--- src/rtl/game_pkg.sv ---
// Shared types and constants for the score/lives keeper and its BCD adder.
package game_pkg;

  typedef enum logic [1:0] {IDLE, PLAY, RESPAWN, OVER} state_t;

  typedef logic [15:0] bcd4_t;

  localparam int    SCORE_W = 16;
  localparam int    PEND_W  = 4;
  localparam bcd4_t BCD_MAX = 16'h9999;

  function automatic logic [2:0] popcount4(input logic [3:0] v);
    return {2'b00, v[0]} + {2'b00, v[1]} + {2'b00, v[2]} + {2'b00, v[3]};
  endfunction

endpackage

--- src/rtl/bcd_add_sat.sv ---
// Four-digit BCD add of a single-digit constant, clamped to 9999 on overflow.
module bcd_add_sat
  import game_pkg::*;
#(
  parameter logic [3:0] ADDEND = 4'd5
) (
  input  bcd4_t a_i,
  output bcd4_t sum_o
);

  localparam int NDIG = SCORE_W / 4;

  logic [4:0] carry;
  logic [4:0] tmp;
  bcd4_t      sum;

  always_comb begin
    sum   = '0;
    tmp   = '0;
    carry = {1'b0, ADDEND};
    for (int d = 0; d < NDIG; d++) begin
      tmp = {1'b0, a_i[d*4 +: 4]} + carry;
      if (tmp > 5'd9) begin
        sum[d*4 +: 4] = 4'(tmp - 5'd10);
        carry         = 5'd1;
      end else begin
        sum[d*4 +: 4] = tmp[3:0];
        carry         = 5'd0;
      end
    end
    // A carry out of the top digit means the true sum passed 9999.
    sum_o = (carry != 5'd0) ? BCD_MAX : sum;
  end

endmodule

--- src/rtl/score_lives_keeper.sv ---
// Per-frame score and lives bookkeeping: latches collision levels once per
// frame, drains rock hits into a BCD score and sequences game mode/respawn.
//   state   | meaning
//   IDLE    | after reset, waiting for start
//   PLAY    | ship live, collisions cost a life
//   RESPAWN | ship invulnerable for INVULN_FRAMES ticks
//   OVER    | lives exhausted, score frozen, waiting for start
module score_lives_keeper
  import game_pkg::*;
#(
  parameter int START_LIVES     = 3,
  parameter int POINTS_PER_ROCK = 5,
  parameter int INVULN_FRAMES   = 120
) (
  input  logic       Clk,
  input  logic       Reset_h,
  input  logic       vs,
  input  logic       start,
  input  logic [3:0] shot_hits,
  input  logic       ship_hit,
  output bcd4_t      score_bcd,
  output logic [2:0] lives,
  output logic       in_play,
  output logic       game_over,
  output logic       ship_invuln,
  output logic       ship_blink,
  output logic       life_lost
);

  localparam logic [2:0] LIVES_INIT  = 3'(START_LIVES);
  localparam logic [7:0] INVULN_LAST = 8'(INVULN_FRAMES - 1);

  state_t              state_q;
  logic                vs_q1, vs_q2;
  logic                tick, capture, restart, add_en;
  bcd4_t               score_q, score_d, add_sum;
  logic [2:0]          lives_q;
  logic [3:0]          hit_sticky_q, hit_sticky_d;
  logic                ship_sticky_q, ship_sticky_d;
  logic [PEND_W-1:0]   pending_q, pending_d;
  logic [PEND_W:0]     pend_sum;
  logic [7:0]          frame_cnt_q;
  logic                life_lost_q, in_play_q, game_over_q, ship_invuln_q;

  assign tick    = vs_q1 & ~vs_q2;
  assign capture = (state_q == PLAY) || (state_q == RESPAWN);
  assign restart = (state_q == OVER) && start;
  assign add_en  = (pending_q != '0);

  bcd_add_sat #(
    .ADDEND(4'(POINTS_PER_ROCK))
  ) u_add (
    .a_i  (score_q),
    .sum_o(add_sum)
  );

  always_comb begin
    hit_sticky_d  = '0;
    ship_sticky_d = 1'b0;
    if (capture) begin
      hit_sticky_d  = (tick ? 4'b0000 : hit_sticky_q) | shot_hits;
      ship_sticky_d = (tick ? 1'b0 : ship_sticky_q) | ship_hit;
    end

    // Drain one add and fold in the new frame's hits in the same cycle.
    pend_sum = {1'b0, pending_q} - {{PEND_W{1'b0}}, add_en}
             + (tick ? {{(PEND_W-2){1'b0}}, popcount4(hit_sticky_q)} : '0);
    pending_d = pend_sum[PEND_W] ? '1 : pend_sum[PEND_W-1:0];

    score_d = score_q;
    if (restart) begin
      pending_d = '0;
      score_d   = '0;
    end else if (add_en) begin
      score_d = add_sum;
    end
  end

  always_ff @(posedge Clk) begin
    if (Reset_h) begin
      state_q       <= IDLE;
      vs_q1         <= 1'b0;
      vs_q2         <= 1'b0;
      score_q       <= '0;
      lives_q       <= LIVES_INIT;
      hit_sticky_q  <= '0;
      ship_sticky_q <= 1'b0;
      pending_q     <= '0;
      frame_cnt_q   <= '0;
      life_lost_q   <= 1'b0;
      in_play_q     <= 1'b0;
      game_over_q   <= 1'b0;
      ship_invuln_q <= 1'b0;
    end else begin
      vs_q1         <= vs;
      vs_q2         <= vs_q1;
      score_q       <= score_d;
      hit_sticky_q  <= hit_sticky_d;
      ship_sticky_q <= ship_sticky_d;
      pending_q     <= pending_d;
      life_lost_q   <= 1'b0;
      if (tick) frame_cnt_q <= frame_cnt_q + 8'd1;

      case (state_q)
        IDLE: begin
          if (start) begin
            state_q   <= PLAY;
            lives_q   <= LIVES_INIT;
            in_play_q <= 1'b1;
          end
        end
        PLAY: begin
          if (tick && ship_sticky_q) begin
            lives_q     <= lives_q - 3'd1;
            life_lost_q <= 1'b1;
            if (lives_q == 3'd1) begin
              state_q     <= OVER;
              in_play_q   <= 1'b0;
              game_over_q <= 1'b1;
            end else begin
              state_q       <= RESPAWN;
              frame_cnt_q   <= '0;
              ship_invuln_q <= 1'b1;
            end
          end
        end
        RESPAWN: begin
          if (tick && (frame_cnt_q == INVULN_LAST)) begin
            state_q       <= PLAY;
            ship_invuln_q <= 1'b0;
          end
        end
        OVER: begin
          if (start) begin
            state_q     <= PLAY;
            lives_q     <= LIVES_INIT;
            in_play_q   <= 1'b1;
            game_over_q <= 1'b0;
          end
        end
        default: state_q <= IDLE;
      endcase
    end
  end

  assign score_bcd   = score_q;
  assign lives       = lives_q;
  assign in_play     = in_play_q;
  assign game_over   = game_over_q;
  assign ship_invuln = ship_invuln_q;
  assign ship_blink  = ship_invuln_q & frame_cnt_q[3];
  assign life_lost   = life_lost_q;

endmodule

--- config.mk ---
export PLATFORM = ihp-sg13g2
export DESIGN_NAME = score_lives_keeper
export DESIGN_NICKNAME = d
export VERILOG_FILES = /design/src/rtl/game_pkg.sv /design/src/rtl/bcd_add_sat.sv /design/src/rtl/score_lives_keeper.sv
export SDC_FILE = /design/constraint.sdc
export NUM_CORES = 1
export LEC_CHECK = 0
export BUFFER_PORTS_ARGS = -buffer_cell sg13g2_buf_2
export CORE_MARGIN = 25
export CORE_UTILIZATION = 54
export CTS_BUF_LIST = sg13g2_buf_8
export CTS_CLUSTER_SIZE = 8
export DETAILED_ROUTE_END_ITERATION = 16
export GPL_ROUTABILITY_DRIVEN = 0
export PLACE_DENSITY_LB_ADDON = 0.08
export SLEW_MARGIN = 0
export SYNTH_ARGS = -nofsm -noshare
export SYNTH_HDL_FRONTEND = slang
export SYNTH_SLANG_ARGS = --single-unit
--- constraint.sdc ---
create_clock -name Clk -period 1.3 [get_ports Clk]
set_clock_uncertainty 0.05 [all_clocks]
set_input_delay 0.325 -clock Clk [delete_from_list [all_inputs] [get_ports Clk]]
set_output_delay 0.325 -clock Clk [all_outputs]
set_load 0.02 [all_outputs]
==> out/qor.yml, run 1 <==
run_status:
  status: "finished clean"
sta:
  hold_viol: 0
  rsz0062_at_grt: "true"
  finalCritPeriodShare: 0.948
  setup_ws_ns: 0.0678
  slew_viol_final: 0
  setup_viol: 0
  drv_fanout: 0
  tightestPinTransition_ns: 0.285
  fmax_mhz: 812
  slew_headroom: 0.886
  period_needed_ns: 1.23
flow_run:
  cap_viol_max_count: 0
route:
  wl_mm: 8.22
  drtIter0Drc: 173
  drc: 0
  vias: 2269
  wl_per_cell_um: 20.1
  ant_nets: 0
  metal2Wirelength_mm: 4.36
  drtPass1Iterations: 4
  via_per_inst: 5.55
  dr_wl_metal4_um: 313
  dr_wl_metal3_mm: 3.54
synthesis:
  synth_top_area_cell: "dfrbpq_1"
  synthCells: 286
  syn_avg_cell_area_um2: 15.5
  yosysMostFrequentCell: "dfrbpq_1"
  synth-seq-area-share: 0.486
  synth_common_cells: "dfrbpq_1 (44), nor2_1 (39), a21oi_1 (34), o21ai_1 (24), inv_1 (16)"
  ys_warn_count: 1
  synthFlopType: "dfrbpq_1"
  synth_area_leaders: "dfrbpq_1 (49%), a21oi_1 (7.0%), nor2_1 (6.4%), o21ai_1 (4.9%), xnor2_1 (3.9%)"
  syn_area_um2: 4430
  synth_cell_types: 31
  synth-seq-cells: 44
  synth_top_area_frac: 0.486
critical_path:
  arrival_ns: 1.23
  required_ns: 1.30
  critPathLaunch: "score_bcd[4]$_SDFFE_PP0P_"
  startpoint_type: "flip-flop"
  r2r_start: "score_bcd[4]$_SDFFE_PP0P_"
  critPathCaptureType: "flip-flop"
  worstSetupPathType: "flip-flop to flip-flop"
  worst-path-max-fanout: 8
floorplan:
  die_w_um: 141
  tapCellCount: 0
  start_util: 0.568
  core_um2: 7800
  dieHeight_um: 141
  rows: 23
  die-area_um2: 19800
  pin_count: 33
worst_hold_path:
  min-delay-start: "vs_q1$_SDFF_PP0_"
  hold_class: "flip-flop to flip-flop"
power_and_ir_drop:
  ir_drop_uv: 6910
  p_total_w: 0.00365
  powerDensity_nw_per_um2: 654
  p_leak_nw: 164
finish:
  syn_to_final_growth_pct: 25.9
  drive_gt1_frac: 0.169
  antennaDiodeCount: 0
  final_nets: 413
clocking:
  h-tree-depth: 3
  clk_latency_ns: 0.17
  cts_made_buffers: 9
  cts_max_path_buffers: 2
  root_buffer: "buf_8"
  cts_sinks: 44
  cts_tree: "built"
  clkTransAtPathRegs_ns: 0.03
placed_design:
  dpl.hpwl_mm: 6.39
  dp_slack_ns: -0.00261
  portBuffers: 32
global_route:
  overflow: 0
  grt_pass1_vias: 2230
  grt_pass1_wl_mm: 13.1
  grt_start_max_net_pins: 9
  track_usage: 0.0585
  antenna_found_initial: 0
-- final cells by class --
class	instances	area (um^2)
Clock buffer	9	212
Clock inverter	7	38.1
Fill cell	382	2220
Inverter	16	87.1
Multi-Input combinational cell	216	2150
Sequential cell	44	2170
Tie cell	44	319
Timing Repair Buffer	73	608
-- report_power, final --
| group | switching, W | total [W] | internal, W |
|---|---|---|---|
| clock | 0.000353 | 0.000878 | 0.000525 |
| combinational | 0.000455 | 0.000760 | 0.000305 |
| sequential | 0.0000488 | 0.00201 | 0.00196 |
-- sequential cells by signal (all words and copies together), names as in the netlist, 2 cells and up --
register and count:
lives 3, score_bcd 16, state_q 2, pending_q 4, frame_cnt_q 8, hit_sticky_q 4
-- worst paths after layout --
check,to,slack (ns),depth (start not counted)
worst min register to register,vs_q2$_SDFF_PP0_,0.23,1
worst min-delay path,vs_q2$_SDFF_PP0_,0.23,1
worst max-delay path,score_bcd[9]$_SDFFE_PP0P_,0.07,8
worst max register to register,score_bcd[9]$_SDFFE_PP0P_,0.07,8
-- per-layer routing --
layer | global-route usage | share of wire
Metal2 | 0.154 | 0.53
Metal4 | 0.00330 | 0.038
Metal3 | 0.0855 | 0.43
Metal5 | 0 | 0
-- layout by cell type, fill, tap and decap left out, types with 5 or more instances in the layout --
cell type,n
a21oi_1,33
dfrbpq_2,8
buf_2,39
tiehi,44
nand2b_1,8
nor3_1,11
nand2_1,13
xnor2_1,12
buf_8,9
dfrbpq_1,36
nand3_1,11
nor2_1,37
a21o_1,5
or2_1,7
inv_1,23
buf_1,33
o21ai_1,24
a221oi_1,6
nor2b_1,7
a22oi_1,7
-- per-stage QoR --
stage	TNS, ns	cell area, um^2	utilization	instances	hold WS [ns]
floorplan	0	4750	-	329	0.217
global placement	0	5220	0.669	386	0.221
detailed placement	-0.00261	5220	0.669	386	0.225
CTS	0	5480	0.703	403	0.233
global route	-0.0807	5580	0.715	409	0.247
finish	0	5580	0.715	409	0.233
-- cells by family (layout without fill, tap and decap cells) --
group                     after synthesis  after routing  share of synthesized area
and+or+nand+nor                       120            120                      0.237
muxes                                   4              4                     0.0168
DFF                                    44             44                      0.486
other                                   1             44                    0.00164
xor gates and xnor gates               16             16                     0.0524
buffers and inverters                  25            105                     0.0360
AOI/OAI and AO/OA                      76             76                      0.170
-- worst max-delay path, stage by stage, from the launching register on --
cell and delay (ns):
dfrbpq_1 0.20, inv_1 0.05, a221oi_1 0.16, buf_2 0.13
buf_4 0.12, mux2_2 0.18, a22oi_1 0.09, a22oi_1 0.08
nor2_1 0.05
-- what timing repair did --
item	4_1_cts	5_1_grt
hold buffers	0	0
gates resized for setup	0	15
endpoints found under the setup margin	1	19
hold endpoints to repair	0	0
pin swaps	1	13
setup buffers	1	6
(Power assumes the default switching activity.)
==> run 2, diff against run 1 <==
--- a/config.mk
+++ b/config.mk
@@ -6,13 +6,14 @@
 export NUM_CORES = 1
 export LEC_CHECK = 0
 export BUFFER_PORTS_ARGS = -buffer_cell sg13g2_buf_2
-export CORE_MARGIN = 25
+export CORE_MARGIN = 24
 export CORE_UTILIZATION = 54
 export CTS_BUF_LIST = sg13g2_buf_8
 export CTS_CLUSTER_SIZE = 8
 export DETAILED_ROUTE_END_ITERATION = 16
 export GPL_ROUTABILITY_DRIVEN = 0
 export PLACE_DENSITY_LB_ADDON = 0.08
+export SETUP_SLACK_MARGIN = 0.5
 export SLEW_MARGIN = 0
 export SYNTH_ARGS = -nofsm -noshare
 export SYNTH_HDL_FRONTEND = slang
==> run 2 against run 1 <==
Compared with the run above:
- critical path depth fell by 2
- largest power group unchanged
- routed wire length increased by 22%
- critical path type unchanged
- die area decreased by 2.8%
- fmax is 4.6% lower
- clock power is 0.7% higher
- combinational power grew 31%
- global-route usage grew 0.89 points
- clock-buffer cell count did not move
- total power increased by 7.3%
- design area increased by 22%
- non-clock buffer count up 41
- worst setup slack worse by 0.060 ns
==> out/qor.yml, run 2 (synthesis gave the netlist of run 1 again) <==
global_route:
  grt_pass1_wl_mm: 14.9  # was 13.1 mm
  overflow: 0  # unchanged
  grt_pass1_vias: 2428  # was 2230
  track_usage: 0.0674  # was 0.0585
  antenna_found_initial: 0  # unchanged
  grt_start_max_net_pins: 9  # unchanged
power_and_ir_drop:
  p_clk_frac: 0.226  # was 0.241
  p_total_w: 0.00392  # was 0.00365 W
  switching_share: 0.240  # was 0.235
  p_switching_w: 0.000940  # was 0.000856 W
  pwr-share-seq: 0.519  # was 0.551
  p_leak_nw: 135  # was 164 nW
  powerDensity_nw_per_um2: 574  # was 654 nW/um^2
  ir_drop_uv: 5030  # was 6910 uV
  p_int_w: 0.00298  # was 0.00279 W
  comb_power_share: 0.255  # was 0.208
floorplan:
  core_um2: 7850  # was 7800 um^2
  die_w_um: 139  # was 141 um
  start_util: 0.565  # was 0.568
  rows: 23  # unchanged
  die-area_um2: 19200  # was 19800 um^2
  pin_count: 33  # unchanged
  dieHeight_um: 139  # was 141 um
  tapCellCount: 0  # unchanged
route:
  wl_per_cell_um: 22.3  # was 20.1 um
  drtPass1Iterations: 4  # unchanged
  drc: 0  # unchanged
  drtIter0Drc: 222  # was 173
  vias: 2549  # was 2269
  ant_nets: 0  # unchanged
  wl_mm: 10.1  # was 8.22 mm
  metal2Wirelength_mm: 5.68  # was 4.36 mm
  dr_wl_metal3_mm: 3.80  # was 3.54 mm
  via_per_inst: 5.66  # was 5.55
  top_layer: "Metal5"  # was Metal4
  dr_wl_metal4_um: 550  # was 313 um
finish:
  largest_reg_flops: 16  # unchanged
  final_util: 0.869  # was 0.715
  syn_to_final_growth_pct: 53.8  # was 25.9%
  final_cell_mix: "buf_1 (51), tiehi (44), buf_8 (42)"  # was tiehi (44), buf_2 (39), nor2_1 (37)
  instances_no_fill: 450  # was 409
  antennaDiodeCount: 0  # unchanged
  final_nets: 454  # was 413
  mostFrequentLayoutCell: "buf_1"  # was tiehi
  drive_gt1_frac: 0.338  # was 0.169
critical_path:
  crit_path_cell_trace: "o21ai_1 -> a221oi_1 -> o21ai_1 -> and2_2 -> nand3b_1 -> a21oi_1"  # was inv_1 -> a221oi_1 -> buf_2 -> buf_4 -> mux2_2 -> a22oi_1 -> a22oi_1 -> nor2_1
  cp_top_family: "compound AO/OA/AOI/OAI gates"  # unchanged
  worst-path-max-fanout: 5  # was 8
  critPathSlowestCell: "o21ai_1"  # was dfrbpq_1
  cpPeakStageDelay_ns: 0.26  # was 0.20 ns
  arrival_ns: 1.29  # was 1.23 ns
  worstSetupPathType: "flip-flop to flip-flop"  # unchanged
  crit_top_cell: "o21ai_1"  # was a22oi_1
  crit_buf_inv: 0  # was 3
  required_ns: 1.30  # about the same
  critPathCaptureType: "flip-flop"  # unchanged
  startpoint_type: "flip-flop"  # unchanged
clocking:
  cts_made_buffers: 9  # unchanged
  cts_sinks: 44  # unchanged
  h-tree-depth: 3  # unchanged
  clkTransAtPathRegs_ns: 0.03  # about the same
  cts_max_path_buffers: 2  # unchanged
  root_buffer: "buf_8"  # unchanged
  cts_tree: "built"  # unchanged
  clk_latency_ns: 0.17  # about the same
placed_design:
  dp_slack_ns: 0.0320  # was -0.00261 ns
  placed_cells_incl_taps: 383  # was 386
  portBuffers: 32  # unchanged
  dpl.hpwl_mm: 5.98  # was 6.39 mm
sta:
  tightestPinTransition_ns: 0.247  # was 0.285 ns
  finalCritPeriodShare: 0.994  # was 0.948
  slew_headroom: 0.901  # was 0.886
  setup_ws_ns: 0.00830  # was 0.0678 ns
  period_needed_ns: 1.29  # was 1.23 ns
  hold_slack_ns: 0.256  # was 0.233 ns
  slew_viol_final: 0  # unchanged
  hold_viol: 0  # unchanged
  drv_fanout: 0  # unchanged
  rsz0062_at_grt: "true"  # unchanged
  fmax_mhz: 774  # was 812 MHz
  setup_viol: 0  # unchanged
flow_run:
  cap_viol_max_count: 0  # unchanged
worst_hold_path:
  hold_class: "input port to flip-flop"  # was flip-flop to flip-flop
run_status:
  status: "finished clean"  # unchanged
[run 2: cell types whose count changed in the layout (fill, tap and decap cells not counted), moves of 18 or more]
cell      previous run  this run
buf_8                9        42
nor2_1              37        15
nor2_2               2        24
dfrbpq_1            36        15
dfrbpq_2             8        29
buf_1               33        51
[run 2: area by class of cell]
type                    count  area, um^2
clock inverters             7        38.1
tie cells                  44         319
flip-flops and latches     44        2210
repair buffers            114        1640
clock buffers               9         212
fillers                   254        1030
inverters                  16        88.9
multi-input cells         216        2310
[run 2: power groups by stage]
stage	combinational (W)	clock, W	sequential (W)
6_report	0.000998	0.000884	0.00203
4_1_cts	0.000862	0.000905	0.00203
3_3_place_gp	0.000730	0	0.00204
5_1_grt	0.00109	0.000958	0.00204
2_1_floorplan	0.000509	0	0.00207
3_5_place_dp	0.000737	0	0.00204
[run 2: final timing paths]
check	from	endpoint	slack [ns]	cells past startpoint
hold reg to reg	frame_cnt_q[7]$_SDFF_PP0_	frame_cnt_q[7]$_SDFF_PP0_	0.29	2
setup reg to reg	score_bcd[0]$_SDFFE_PP0P_	score_bcd[1]$_SDFFE_PP0P_	0.008	6
hold / removal	vs	vs_q1$_SDFF_PP0_	0.26	2
setup / recovery	score_bcd[0]$_SDFFE_PP0P_	score_bcd[1]$_SDFFE_PP0P_	0.008	6
[run 2: repair_timing]
| action | in CTS | in global routing |
|---|---|---|
| setup buffers | 37 | 14 |
| setup endpoints to repair | 65 | 66 |
| pin swaps | 33 | 18 |
| resized for setup | 94 | 33 |
| hold buffers | 0 | 0 |
[run 2: per-stage QoR]
stage / cell area [um^2] / setup TNS, ns
after global routing: 6820 / -0.521
after detailed placement: 5290 / 0
final: 6820 / 0
after CTS: 6470 / 0
after global placement: 5290 / 0
after floorplan: 4880 / 0
[run 2: per-layer routing]
metal	up-vias	track usage
Metal4	2	0.000715
Metal2	1133	0.186
Metal3	100	0.0942
Metal5	-	0
Metal1	1314	-
